`src/rtl/cat_rec_pkg.sv`:
```
// Shared types and default sizing for the cat-recognizer calculation sequencer.
package cat_rec_pkg;

    typedef enum logic [2:0] {
        IDLE   = 3'd0,
        SCAN   = 3'd1,
        DRAIN  = 3'd2,
        RESULT = 3'd3,
        DONE   = 3'd4
    } seq_state_t;

    localparam int DEF_AMBA_ADDR_DEPTH = 12;
    localparam int DEF_PIXEL_COUNT     = 1024;
    localparam int DEF_CALC_LATENCY    = 3;

endpackage

```
`src/rtl/calc_sequencer_if.sv`:
```
// Control and shared memory-address bundle between the sequencer and its neighbours.
// CALC_SEQ_PERF_CNT_EN adds the pass_cycles performance counter signal.
interface calc_sequencer_if
    import cat_rec_pkg::*;
#(
    parameter int Amba_Addr_Depth = DEF_AMBA_ADDR_DEPTH
);
    logic                       start;
    logic                       wr_en;
    logic [Amba_Addr_Depth-1:0] wr_addr;
    logic [Amba_Addr_Depth-1:0] mem_addr;
    logic                       mem_wr_en;
    logic                       en_read;
    logic                       get_result;
    logic                       busy;
    logic                       done;
`ifdef CALC_SEQ_PERF_CNT_EN
    logic [15:0]                pass_cycles;

    modport master (
        input  start, wr_en, wr_addr,
        output mem_addr, mem_wr_en, en_read, get_result, busy, done, pass_cycles
    );
    modport slave (
        output start, wr_en, wr_addr,
        input  mem_addr, mem_wr_en, en_read, get_result, busy, done, pass_cycles
    );
`else
    modport master (
        input  start, wr_en, wr_addr,
        output mem_addr, mem_wr_en, en_read, get_result, busy, done
    );
    modport slave (
        output start, wr_en, wr_addr,
        input  mem_addr, mem_wr_en, en_read, get_result, busy, done
    );
`endif
endinterface

```
`src/rtl/calc_sequencer.sv`:
```
// Sequences one recognition pass: address scan, calculator drain, result strobe, done.
// Optional macro CALC_SEQ_PERF_CNT_EN adds a saturating 16-bit pass_cycles counter.
module calc_sequencer
    import cat_rec_pkg::*;
#(
    parameter int Amba_Addr_Depth = DEF_AMBA_ADDR_DEPTH,
    parameter int Pixel_Count     = DEF_PIXEL_COUNT,
    parameter int Calc_Latency    = DEF_CALC_LATENCY
) (
    input  logic            clk,
    input  logic            rst,
    calc_sequencer_if.master bus
);

    // state  | meaning
    // IDLE   | APB pass-through, wait for start
    // SCAN   | issue en_read for addresses 0..Pixel_Count-1
    // DRAIN  | wait Calc_Latency cycles for the calculator pipeline
    // RESULT | one-cycle get_result strobe
    // DONE   | pass complete, pass-through, wait for start to drop

    localparam int CntW = ($clog2(Calc_Latency) > 0) ? $clog2(Calc_Latency) : 1;
    localparam logic [Amba_Addr_Depth-1:0] LastAddr = Amba_Addr_Depth'(Pixel_Count - 1);
    localparam logic [CntW-1:0]            LatLoad  = CntW'(Calc_Latency - 1);

    seq_state_t                 state, state_next;
    logic [Amba_Addr_Depth-1:0] scan_addr;
    logic [CntW-1:0]            lat_cnt;
    logic                       pass_thru;

    always_ff @(posedge clk or posedge rst) begin
        if (rst) begin
            state     <= IDLE;
            scan_addr <= '0;
            lat_cnt   <= '0;
        end else begin
            state <= state_next;
            case (state)
                IDLE: scan_addr <= '0;
                SCAN: begin
                    // Hold at the last address instead of incrementing, so a full-depth scan never wraps.
                    if (scan_addr != LastAddr) scan_addr <= scan_addr + 1'b1;
                    lat_cnt <= LatLoad;
                end
                DRAIN: if (lat_cnt != '0) lat_cnt <= lat_cnt - 1'b1;
                default: ;
            endcase
        end
    end

    always_comb begin
        state_next     = state;
        pass_thru      = 1'b0;
        bus.en_read    = 1'b0;
        bus.get_result = 1'b0;
        bus.busy       = 1'b0;
        bus.done       = 1'b0;
        case (state)
            IDLE: begin
                pass_thru = 1'b1;
                if (bus.start) state_next = SCAN;
            end
            SCAN: begin
                bus.en_read = 1'b1;
                bus.busy    = 1'b1;
                if (!bus.start)                 state_next = IDLE;
                else if (scan_addr == LastAddr) state_next = DRAIN;
            end
            DRAIN: begin
                bus.busy = 1'b1;
                if (!bus.start)         state_next = IDLE;
                else if (lat_cnt == '0) state_next = RESULT;
            end
            RESULT: begin
                bus.busy       = 1'b1;
                bus.get_result = 1'b1;
                state_next     = DONE;
            end
            DONE: begin
                pass_thru = 1'b1;
                bus.done  = 1'b1;
                if (!bus.start) state_next = IDLE;
            end
            default: state_next = IDLE;
        endcase
    end

    assign bus.mem_addr  = pass_thru ? bus.wr_addr : scan_addr;
    assign bus.mem_wr_en = pass_thru & bus.wr_en & ~rst;

`ifdef CALC_SEQ_PERF_CNT_EN
    logic [15:0] pass_cycles_q;

    always_ff @(posedge clk or posedge rst) begin
        if (rst)                                      pass_cycles_q <= '0;
        else if (state == IDLE && state_next == SCAN) pass_cycles_q <= '0;
        else if (bus.busy && pass_cycles_q != 16'hFFFF) pass_cycles_q <= pass_cycles_q + 16'd1;
    end

    assign bus.pass_cycles = pass_cycles_q;
`endif

endmodule

```
`src/flat_wrapper.sv`:
```
// flat-port wrapper written by rule: the top's interface ports become plain ports
module calc_sequencer_flat import cat_rec_pkg::*;
#(
    parameter int Amba_Addr_Depth = DEF_AMBA_ADDR_DEPTH,
    parameter int Pixel_Count     = DEF_PIXEL_COUNT,
    parameter int Calc_Latency    = DEF_CALC_LATENCY
)
  (clk, rst, bus_start, bus_wr_en, bus_wr_addr, bus_mem_addr, bus_mem_wr_en, bus_en_read, bus_get_result, bus_busy, bus_done);
  calc_sequencer_if #(.Amba_Addr_Depth(Amba_Addr_Depth)) bus_i ();
  input  logic clk;
  input  logic rst;
  input wire logic [$bits(bus_i.start)-1:0] bus_start;
  input wire logic [$bits(bus_i.wr_en)-1:0] bus_wr_en;
  input wire logic [$bits(bus_i.wr_addr)-1:0] bus_wr_addr;
  output wire logic [$bits(bus_i.mem_addr)-1:0] bus_mem_addr;
  output wire logic [$bits(bus_i.mem_wr_en)-1:0] bus_mem_wr_en;
  output wire logic [$bits(bus_i.en_read)-1:0] bus_en_read;
  output wire logic [$bits(bus_i.get_result)-1:0] bus_get_result;
  output wire logic [$bits(bus_i.busy)-1:0] bus_busy;
  output wire logic [$bits(bus_i.done)-1:0] bus_done;
  assign bus_i.start = bus_start;
  assign bus_i.wr_en = bus_wr_en;
  assign bus_i.wr_addr = bus_wr_addr;
  assign bus_mem_addr = bus_i.mem_addr;
  assign bus_mem_wr_en = bus_i.mem_wr_en;
  assign bus_en_read = bus_i.en_read;
  assign bus_get_result = bus_i.get_result;
  assign bus_busy = bus_i.busy;
  assign bus_done = bus_i.done;
  calc_sequencer #(.Amba_Addr_Depth(Amba_Addr_Depth), .Pixel_Count(Pixel_Count), .Calc_Latency(Calc_Latency)) u_core (.clk(clk), .rst(rst), .bus(bus_i));
endmodule
```
`config.mk`:
```
export PLATFORM = asap7
export DESIGN_NAME = calc_sequencer_flat
export DESIGN_NICKNAME = d
export VERILOG_FILES = /design/src/rtl/cat_rec_pkg.sv /design/src/rtl/calc_sequencer_if.sv /design/src/rtl/calc_sequencer.sv /design/src/flat_wrapper.sv
export SDC_FILE = /design/constraint.sdc
export NUM_CORES = 1
export LEC_CHECK = 0
export BUFFER_PORTS_ARGS = -buffer_cell BUFx2_ASAP7_75t_R
export CAP_MARGIN = 15
export CORE_AREA = 1.5 1.5 7.5 8.9
export CORNER = WC
export DETAILED_ROUTE_END_ITERATION = 8
export DIE_AREA = 0 0 9 10.4
export GPL_ROUTABILITY_DRIVEN = 0
export HOLD_SLACK_MARGIN = 10.0
export PLACE_DENSITY = 0.65
export SYNTH_ARGS = -nofsm -noshare
export SYNTH_HDL_FRONTEND = slang
export SYNTH_SLANG_ARGS = --single-unit
```
`constraint.sdc`:
```
# times in ps, capacitances in fF
create_clock -name clk -period 455 [get_ports clk]
set_input_delay 113.75 -clock clk [delete_from_list [all_inputs] [get_ports clk]]
set_output_delay 113.75 -clock clk [all_outputs]
set_load 1 [all_outputs]
```
==> results of run 1 <==
-- power groups by stage --
stage | combinational [mW] | sequential, mW | clock, mW
floorplan | 0.00982 | 0.0228 | 0
global placement | 0.0154 | 0.0223 | 0
global route | 0.0181 | 0.0216 | 0.0250
detailed placement | 0.0155 | 0.0223 | 0
finish | 0.0171 | 0.0216 | 0.0240
CTS | 0.0169 | 0.0216 | 0.0241
-- area by class of cell --
cell class	instances	area [µm²]
flip-flops and latches	17	6.44
clock buffers	4	0.423
tie cells	17	0.744
repair buffers	54	4.46
inverters	13	0.598
well taps	52	1.52
fillers	243	17.8
multi-input cells	89	9.71
-- what timing repair did --
item                                    in CTS  in global routing
endpoints found under the setup margin      13                 16
endpoints found under the hold margin        0                  0
setup buffers                                7                  1
cloned                                       2                  0
resized for setup                           17                  4
pin swaps                                    2                  1
-- critical path: stages, from the launching register on --
cell         delay, ps
DFFASRHQNx1        104
BUFx3               39
NAND2x2             23
BUFx3               41
NAND2x1             14
OA21x2              28
BUFx2               31
-- placed cells by master (no fill, tap or decap), types with 2 or more instances in the layout --
| cell type | count |
|---|---|
| OA21x2 | 11 |
| NAND2x2 | 3 |
| OR3x1 | 5 |
| TIEHIx1 | 17 |
| OR4x1 | 4 |
| BUFx2 | 41 |
| OR4x2 | 2 |
| AND3x1 | 8 |
| AND2x2 | 3 |
| NAND2x1 | 12 |
| AO22x1 | 2 |
| OAI21x1 | 6 |
| DFFASRHQNx1 | 17 |
| BUFx3 | 11 |
| NOR2x1 | 2 |
| NAND3x1 | 2 |
| BUFx6f | 5 |
| XNOR2x2 | 5 |
| INVx1 | 12 |
| AO32x1 | 3 |
| AO21x1 | 7 |
| OAI22x1 | 6 |
| OR2x4 | 2 |
-- sequential cells by signal, summed over array words and instances (netlist names) --
signal            cells
u_core.scan_addr     12
u_core.state          3
u_core.lat_cnt        2
-- logic make-up (layout without fill, tap and decap cells) --
kind of cell              after synthesis  after routing
AOI/OAI and AO/OA                      38             38
xor gates and xnor gates                6              6
buffers and inverters                  26             71
DFF                                    17             17
other                                   1             17
and+or+nand+nor                        45             45
-- worst paths after layout --
kind	depth (start not counted)	endpoint	slack (ps)
worst max register to register	7	u_core.scan_addr[3]	13
max in group asynchronous	3	u_core.scan_addr[10]	310
min in group asynchronous	3	u_core.state[0]	103
worst min-delay path	3	u_core.state[1]	69
worst min register to register	2	u_core.lat_cnt[1]	111
worst max-delay path	6	bus_mem_addr[8]	-8
-- routing by layer --
metal	global-route usage [%]	vias up
M1	-	560
M2	10.8	803
M3	12.3	75
M4	1.34	21
M5	1.73	0
M6	0	0
M7	0	-
==> flow_summary.json, run 1 <==
{
  "worstSetupPathType": "flop to output port",
  "final_core_utilization_pct": 57.3,
  "clock_latency_ps": 68,
  "dp_slack_ps": 46.1,
  "worst_slew_margin_rel_pct": 62.7,
  "routedWlPerCell_um": 1.66,
  "grt_start_max_net_pins": 18,
  "clock.fmax_mhz": 2160,
  "max_cap_viol_count": 0,
  "power.sequential.fraction_pct": 34.5,
  "route.layer.m2.wl_um": 145,
  "critPathRequiredTime_ps": 341,
  "power.leakage_nw": 262,
  "tns_ps": -47.3,
  "min_period_ps": 463,
  "fp.dieH_um": 10.4,
  "cp_max_fo": 5,
  "avgSynthCellArea_um2": 0.133,
  "power.share.switching_pct": 31.5,
  "synth_flop_cell": "DFFASRHQNx1",
  "post_synthesis_register_bit_count": 17,
  "drt-vias-per-instance": 5.93,
  "coreArea_um2": 41.7,
  "grt_pass1_vias": 1399,
  "deepest_clock_path_buffer_count": 2,
  "placementRows": 26,
  "design_power_total_mw": 0.0626,
  "count_of_final_hold_check_violations": 0,
  "synth_compound_area_share_pct": 24.4,
  "p_sw_mw": 0.0197,
  "m4RoutedLength_um": 30,
  "placed_cell_area_um2": 22.1,
  "io_pins": 33,
  "number_of_nets_at_the_end_of_the_flow": 211,
  "final-max-slew-violation-count": 0,
  "hold_path.startpoint": "bus_start",
  "ctsRootBufferMaster": "BUFx2",
  "m3_wirelength_um": 218,
  "grt_setup_unrepaired": "yes",
  "initial_utilization_pct": 42.3,
  "drtAntennaViolNets": 0,
  "globalRouteOverflowTotal": 0,
  "post_synth_main_area_contributors": "DFFASRHQNx1, NAND2x1, OA21x2",
  "failed_checks": "setup timing",
  "start_kind": "flop",
  "finalClockSkew_ps": 7.48,
  "post-route-drc-count": 0,
  "ys_types": 29,
  "synth_top_cells_by_count": "DFFASRHQNx1, NAND2x1, INVx1",
  "share_of_the_yosys_chip_area_belonging_to_registers_pct": 36.5,
  "total_die_area_um2": 93.6,
  "largest_family_of_logic_cells_by_synthesized_area": "compound AO/OA/AOI/OAI gates",
  "cts_num_sinks": 17,
  "grt_usage_pct": 5.46,
  "port_buffers": 32,
  "drive_gt1_share_pct": 45.4,
  "antenna_cells_inserted": 0,
  "routed-via-count": 1459,
  "die_x_extent_um": 9,
  "irDropWorstVdd_v": 0.000699,
  "critical_register_to_register_path_startpoint": "u_core.state[1]",
  "synth_top_area_share_pct": 36.5,
  "detail_route.first_pass.iterations": 4,
  "finalSetupViolations": 12,
  "critical_path_arrival_ps": 349,
  "drt-total-wl_um": 409,
  "postLayoutSetupSlackWorst_ps": -7.60,
  "stdcell_area_um2": 23.9,
  "power.share.combinational_pct": 27.3,
  "dp.final_hpwl_um": 309,
  "cts.htree.levels": 1,
  "endpoint_type_of_the_worst_setup_path": "output port",
  "grt_pass1_wl_um": 653,
  "cts_tree": "done",
  "synth_async_sr_flop_share_pct": 100,
  "top_signal_layer_used": "M5",
  "clk_pin_slew_worst_setup_hold_paths_ps": 52,
  "crit_start": "u_core.state[0]",
  "layoutNonFillerInstCount": 246,
  "share_of_the_synthesized_netlist_area_taken_by_xor_and_xnor_gates_pct": 5.45,
  "synth_cells": 133,
  "power_per_cell_area_nw_per_um2": 2620,
  "synth_top_area_cell": "DFFASRHQNx1",
  "post_cts_hold_buffer_count": 0,
  "synth-simple-area-share_pct": 24.2,
  "cts_buffers": 3,
  "mapped_area_um2": 17.7,
  "finalCritPeriodShare_pct": 102,
  "numPlacedInstances": 232,
  "ys_warn_count": 1,
  "synth-adder-area-share_pct": 0,
  "holdWs_ps": 69.1,
  "area_overhead_of_the_layout_relative_to_synthesis_pct": 35.3,
  "worst_pin_slew_ps": 119,
  "drt_first_iter_violations": 31,
  "clkPwrFrac_pct": 38.2,
  "min_path_type": "input pin to flop",
  "p_int_mw": 0.0426,
  "status": "finished with violations",
  "cell_with_the_most_instances_after_synthesis": "DFFASRHQNx1"
}
Note: power is estimated with default switching activity, not from simulation.
==> run 2: changes to the inputs <==
--- a/config.mk
+++ b/config.mk
@@ -9,6 +9,8 @@
 export CAP_MARGIN = 15
 export CORE_AREA = 1.5 1.5 7.5 8.9
 export CORNER = WC
+export CTS_BUF_LIST = BUFx8_ASAP7_75t_R
+export CTS_CLUSTER_SIZE = 25
 export DETAILED_ROUTE_END_ITERATION = 8
 export DIE_AREA = 0 0 9 10.4
 export GPL_ROUTABILITY_DRIVEN = 0
==> run 2 against run 1 <==
The run now ends clean. Global-route usage is 0.41 points lower. Clock power is 23% higher. Via count is 3.4% lower. Fmax is 2.5% higher. Combinational power is 8% lower. Final area is 2.7% lower. Non-clock buffer count is 6 lower. Hold slack better by 15 ps.
==> flow_summary.json, run 2 (synthesized netlist as in run 1, its figures left out) <==
{
  "status": "finished clean",
  "mostFrequentLayoutCell": "BUFx2",
  "clock.fmax_mhz": 2220,
  "finalClockSkew_ps": 2.49,
  "cts.htree.levels": 1,
  "grt_setup_unrepaired": "yes",
  "total_die_area_um2": 93.6,
  "irDropWorstVdd_v": 0.000997,
  "deepest_clock_path_buffer_count": 2,
  "fp.dieH_um": 10.4,
  "clock_latency_ps": 62,
  "worst_slew_margin_rel_pct": 63.2,
  "globalRouteOverflowTotal": 0,
  "grt_pass1_vias": 1325,
  "drt_first_iter_violations": 24,
  "area_overhead_of_the_layout_relative_to_synthesis_pct": 31.6,
  "r2r_setup_slack_ps": 52,
  "ctsRootBufferMaster": "BUFx8",
  "hold_path.startpoint": "bus_start",
  "placementRows": 26,
  "critical_path_arrival_ps": 337,
  "max_cap_viol_count": 0,
  "power.leakage_nw": 246,
  "power_per_cell_area_nw_per_um2": 2890,
  "drt-total-wl_um": 380,
  "start_kind": "flop",
  "layout_top_registers": "u_core.scan_addr: 12 flops, u_core.state: 3 flops, u_core.lat_cnt: 2 flops",
  "grt_start_max_net_pins": 18,
  "finalSetupViolations": 0,
  "tns_ps": 0,
  "timing.rr.end": "u_core.scan_addr[10]",
  "grt_usage_pct": 5.05,
  "worstSetupPathType": "flop to output port",
  "final_cell_mix": "BUFx2, DFFASRHQNx1, TIEHIx1",
  "largest_register_ffs": 12,
  "critical_path.cell_chain": "BUFx6f > NAND2x1 > OR2x2 > INVx3 > BUFx2",
  "antenna_cells_inserted": 0,
  "hold_worst_path_end": "u_core.state[1]",
  "number_of_nets_at_the_end_of_the_flow": 205,
  "io_pins": 33,
  "finalCritPeriodShare_pct": 99.1,
  "whs_path_depth": 3,
  "clk_pin_slew_worst_setup_hold_paths_ps": 21,
  "die_x_extent_um": 9,
  "drt-vias-per-instance": 5.88,
  "design_power_total_mw": 0.0671,
  "routedWlPerCell_um": 1.58,
  "drtAntennaViolNets": 0,
  "grt_pass1_wl_um": 609,
  "port_buffers": 32,
  "cts_num_sinks": 17,
  "min_path_type": "input pin to flop",
  "dp.final_hpwl_um": 309,
  "routed-via-count": 1410,
  "endpoint_type_of_the_worst_setup_path": "output port",
  "highest_cell_delay_on_the_worst_timing_path_ps": 110,
  "detail_route.first_pass.iterations": 2,
  "reg2reg_depth": 4,
  "post_cts_hold_buffer_count": 0,
  "critical_path_slowest_stage_cell": "DFFASRHQNx1",
  "postLayoutSetupSlackWorst_ps": 3.89,
  "post-route-drc-count": 0,
  "worst_pin_slew_ps": 118,
  "coreArea_um2": 41.7,
  "critPathRequiredTime_ps": 341,
  "initial_utilization_pct": 42.3,
  "dp_slack_ps": 46.1,
  "count_of_final_hold_check_violations": 0,
  "cts_buffers": 3,
  "fillCellCount": 232,
  "cp_max_fo": 7,
  "cts_tree": "done",
  "largest_register_by_flop_count": "u_core.scan_addr",
  "drive_gt1_share_pct": 42.6,
  "critical_register_to_register_path_startpoint": "u_core.scan_addr[6]",
  "min_period_ps": 451,
  "final-max-slew-violation-count": 0
}
## run 2: worst max path at each step
stage                    startpoint                    to
finish              u_core.state[1]           bus_en_read
CTS                 u_core.state[0]       bus_mem_addr[9]
global placement    u_core.state[1]  u_core.scan_addr[10]
floorplan           u_core.state[1]       bus_mem_addr[0]
detailed placement  u_core.state[1]  u_core.scan_addr[10]
global route        u_core.state[1]           bus_en_read
## run 2: area by class of cell
class	instances	area (µm²)	share of cell area, %
multi-input combinational	89	9.59	41.3
sequential	17	6.44	27.7
timing repair buffer	48	3.76	16.2
tap	52	1.52	6.52
tie	17	0.744	3.20
inverter	13	0.598	2.57
clock buffer	3	0.525	2.26
clock inverter	1	0.0583	0.251
## run 2: repair_timing
item | 4_1_cts | 5_1_grt
setup endpoints to repair | 9 | 12
gates cloned | 0 | 0
setup buffers | 0 | 4
pin swaps | 0 | 1
gates resized for setup | 1 | 8
## run 2: per-layer routing
metal	up-vias	global-route usage (%)	routed length, µm
M5	0	1.64	13
M3	71	11.3	204
M6	0	0	0
M1	548	-	-
M2	771	10.0	132
M7	-	0	0
M4	20	1.34	30
## run 2: critical path, delay by kind of cell, from the launching register on
family        cells  cell delay (ps)
flops             1              110
simple gates      2               69
buf+inv           3               94
## run 2: power breakdown
part	internal (mW)	leakage, nW	switching, mW	total (mW)
clock	0.0180	10.6	0.0115	0.0295
sequential	0.0215	33.3	0.000391	0.0219
combinational	0.00800	202	0.00754	0.0157
## run 2: per-stage QoR
stage / instance area, µm² / utilization, % / cells / hold slack, ps
after floorplan: 18.4 / - / 149 / 97.2
after global placement: 22.1 / 53.0 / 232 / 108
after detailed placement: 22.1 / 53.0 / 232 / 111
after CTS: 22.7 / 54.4 / 236 / 83.2
after global routing: 23.2 / 55.7 / 240 / 84.9
final: 23.2 / 55.7 / 240 / 83.9
==> run 3: changes to the inputs <==
--- a/config.mk
+++ b/config.mk
@@ -7,15 +7,15 @@
 export LEC_CHECK = 0
 export BUFFER_PORTS_ARGS = -buffer_cell BUFx2_ASAP7_75t_R
 export CAP_MARGIN = 15
-export CORE_AREA = 1.5 1.5 7.5 8.9
+export CORE_AREA = 1.5 1.5 6.8 8.1
 export CORNER = WC
 export CTS_BUF_LIST = BUFx8_ASAP7_75t_R
 export CTS_CLUSTER_SIZE = 25
 export DETAILED_ROUTE_END_ITERATION = 8
-export DIE_AREA = 0 0 9 10.4
+export DIE_AREA = 0 0 8.3 9.6
 export GPL_ROUTABILITY_DRIVEN = 0
 export HOLD_SLACK_MARGIN = 10.0
-export PLACE_DENSITY = 0.65
+export PLACE_DENSITY = 0.8
 export SYNTH_ARGS = -nofsm -noshare
 export SYNTH_HDL_FRONTEND = slang
 export SYNTH_SLANG_ARGS = --single-unit
==> run 3 against run 2 <==
Routed wire length up 3.4%. First-iteration DRC count up 120%. Clock power hardly changed. Die area decreased by 15%. Hold slack gained 1.9 ps. Non-clock buffer count rose by 1. Clock skew hardly changed. Fmax down 0.49%. Highest routed layer unchanged.
==> flow_summary.json, run 3 (synthesized netlist as in run 1, its figures left out) <==
{
  "status": "finished clean",
  "power.sequential.fraction_pct": 32.5,
  "dp_slack_ps": 39.6,
  "endpoint_type_of_the_worst_setup_path": "output port",
  "mostFrequentLayoutCell": "BUFx2",
  "final_cell_mix": "BUFx2, DFFASRHQNx1, TIEHIx1",
  "largest_register_ffs": 12,
  "finalClockSkew_ps": 2.53,
  "tns_ps": 0,
  "worstSetupPathType": "flop to output port",
  "grt_pass1_vias": 1330,
  "drt_first_iter_violations": 53,
  "m4RoutedLength_um": 32,
  "critPathRequiredTime_ps": 341,
  "route.layer.m2.wl_um": 129,
  "globalRouteOverflowTotal": 0,
  "grt_pass1_wl_um": 615,
  "count_of_final_hold_check_violations": 0,
  "drive_gt1_share_pct": 42.9,
  "final-max-slew-violation-count": 0,
  "cts_tree": "done",
  "power.leakage_nw": 244,
  "post_cts_hold_buffer_count": 0,
  "design_power_total_mw": 0.0672,
  "initial_utilization_pct": 52.0,
  "cts.htree.levels": 1,
  "antenna_cells_inserted": 0,
  "placementRows": 24,
  "finalSetupViolations": 0,
  "finalCritPeriodShare_pct": 99.6,
  "p_sw_mw": 0.0196,
  "clock.fmax_mhz": 2210,
  "clkPwrFrac_pct": 43.8,
  "die_x_extent_um": 8.30,
  "postLayoutSetupSlackWorst_ps": 1.69,
  "area_overhead_of_the_layout_relative_to_synthesis_pct": 30.6,
  "min_path_type": "input pin to flop",
  "total_die_area_um2": 79.7,
  "layoutNonFillerInstCount": 237,
  "worst_pin_slew_ps": 117,
  "whs_path_depth": 3,
  "number_of_nets_at_the_end_of_the_flow": 206,
  "routed-via-count": 1419,
  "m3_wirelength_um": 215,
  "reg2reg_depth": 4,
  "clock_latency_ps": 63,
  "power.share.switching_pct": 29.1,
  "cts_buffers": 3,
  "irDropWorstVdd_v": 0.00225,
  "power.share.combinational_pct": 23.8,
  "grt_setup_unrepaired": "yes",
  "port_buffers": 32,
  "critical_path_arrival_ps": 340,
  "stdcell_area_um2": 23.1,
  "grt_usage_pct": 6.00,
  "p_int_mw": 0.0474,
  "numPlacedInstances": 229,
  "start_kind": "flop",
  "layout_top_registers": "u_core.scan_addr: 12 flops, u_core.state: 3 flops, u_core.lat_cnt: 2 flops",
  "post-route-drc-count": 0,
  "drt-vias-per-instance": 5.99,
  "worst_slew_margin_rel_pct": 63.3,
  "io_pins": 33,
  "dp.final_hpwl_um": 320,
  "clk_pin_slew_worst_setup_hold_paths_ps": 20,
  "max_cap_viol_count": 0,
  "ctsRootBufferMaster": "BUFx8",
  "coreArea_um2": 33.9,
  "fp.dieH_um": 9.60,
  "placed_cell_area_um2": 22.0,
  "cp_max_fo": 16,
  "holdWs_ps": 85.7,
  "deepest_clock_path_buffer_count": 2,
  "largest_register_by_flop_count": "u_core.scan_addr",
  "detail_route.first_pass.iterations": 2,
  "drtAntennaViolNets": 0,
  "drt-total-wl_um": 393,
  "cts_num_sinks": 17,
  "power_per_cell_area_nw_per_um2": 2920,
  "min_period_ps": 453,
  "routedWlPerCell_um": 1.66,
  "grt_start_max_net_pins": 18,
  "final_core_utilization_pct": 67.9
}
run 3: power by group through the flow:
stage                     Sequential, mW  Combinational, mW  Clock, mW
after floorplan                   0.0228            0.00982          0
after global placement            0.0223             0.0153          0
after detailed placement          0.0223             0.0156          0
after CTS                         0.0218             0.0157     0.0293
after global routing              0.0219             0.0167     0.0302
final                             0.0218             0.0160     0.0294
run 3: timing repair:
action | 4_1_cts | 5_1_grt
gates resized for setup | 3 | 5
pin swaps | 0 | 0
setup endpoints to repair | 14 | 10
setup buffers | 2 | 2
run 3: worst max-delay path, cell delays in order, from the launching register on:
cell	delay (ps)
DFFASRHQNx1	115
NAND2x1	40
BUFx6f	45
NAND2x1	18
OA21x2	28
BUFx2	30
run 3: path summary, 6_finish.rpt:
path	slack, ps	end	startpoint
min	86	u_core.state[1]	bus_start
max reg2reg	47	u_core.scan_addr[10]	u_core.scan_addr[6]
max in group asynchronous	306	u_core.scan_addr[9]	rst
max	2	bus_mem_addr[1]	u_core.state[1]
min in group asynchronous	117	u_core.scan_addr[1]	rst
min reg2reg	113	u_core.scan_addr[3]	u_core.scan_addr[3]
run 3: layout make-up:
| cell class | count | area (µm²) |
|---|---|---|
| clock buffers | 3 | 0.525 |
| clock inverters | 1 | 0.0437 |
| fillers | 188 | 10.9 |
| inverters | 13 | 0.612 |
| multi-input cells | 89 | 9.59 |
| flip-flops and latches | 17 | 6.44 |
| well taps | 48 | 1.40 |
| tie cells | 17 | 0.744 |
| repair buffers | 49 | 3.69 |
run 3: routing by layer:
layer / global-route usage [%] / vias to the layer above / share of wire, %
M7: 0 / - / 0
M6: 0 / 0 / 0
M5: 2.02 / 0 / 4.1
M4: 1.56 / 19 / 8.1
M3: 13.8 / 89 / 55
M2: 11.5 / 761 / 33
M1: - / 550 / -
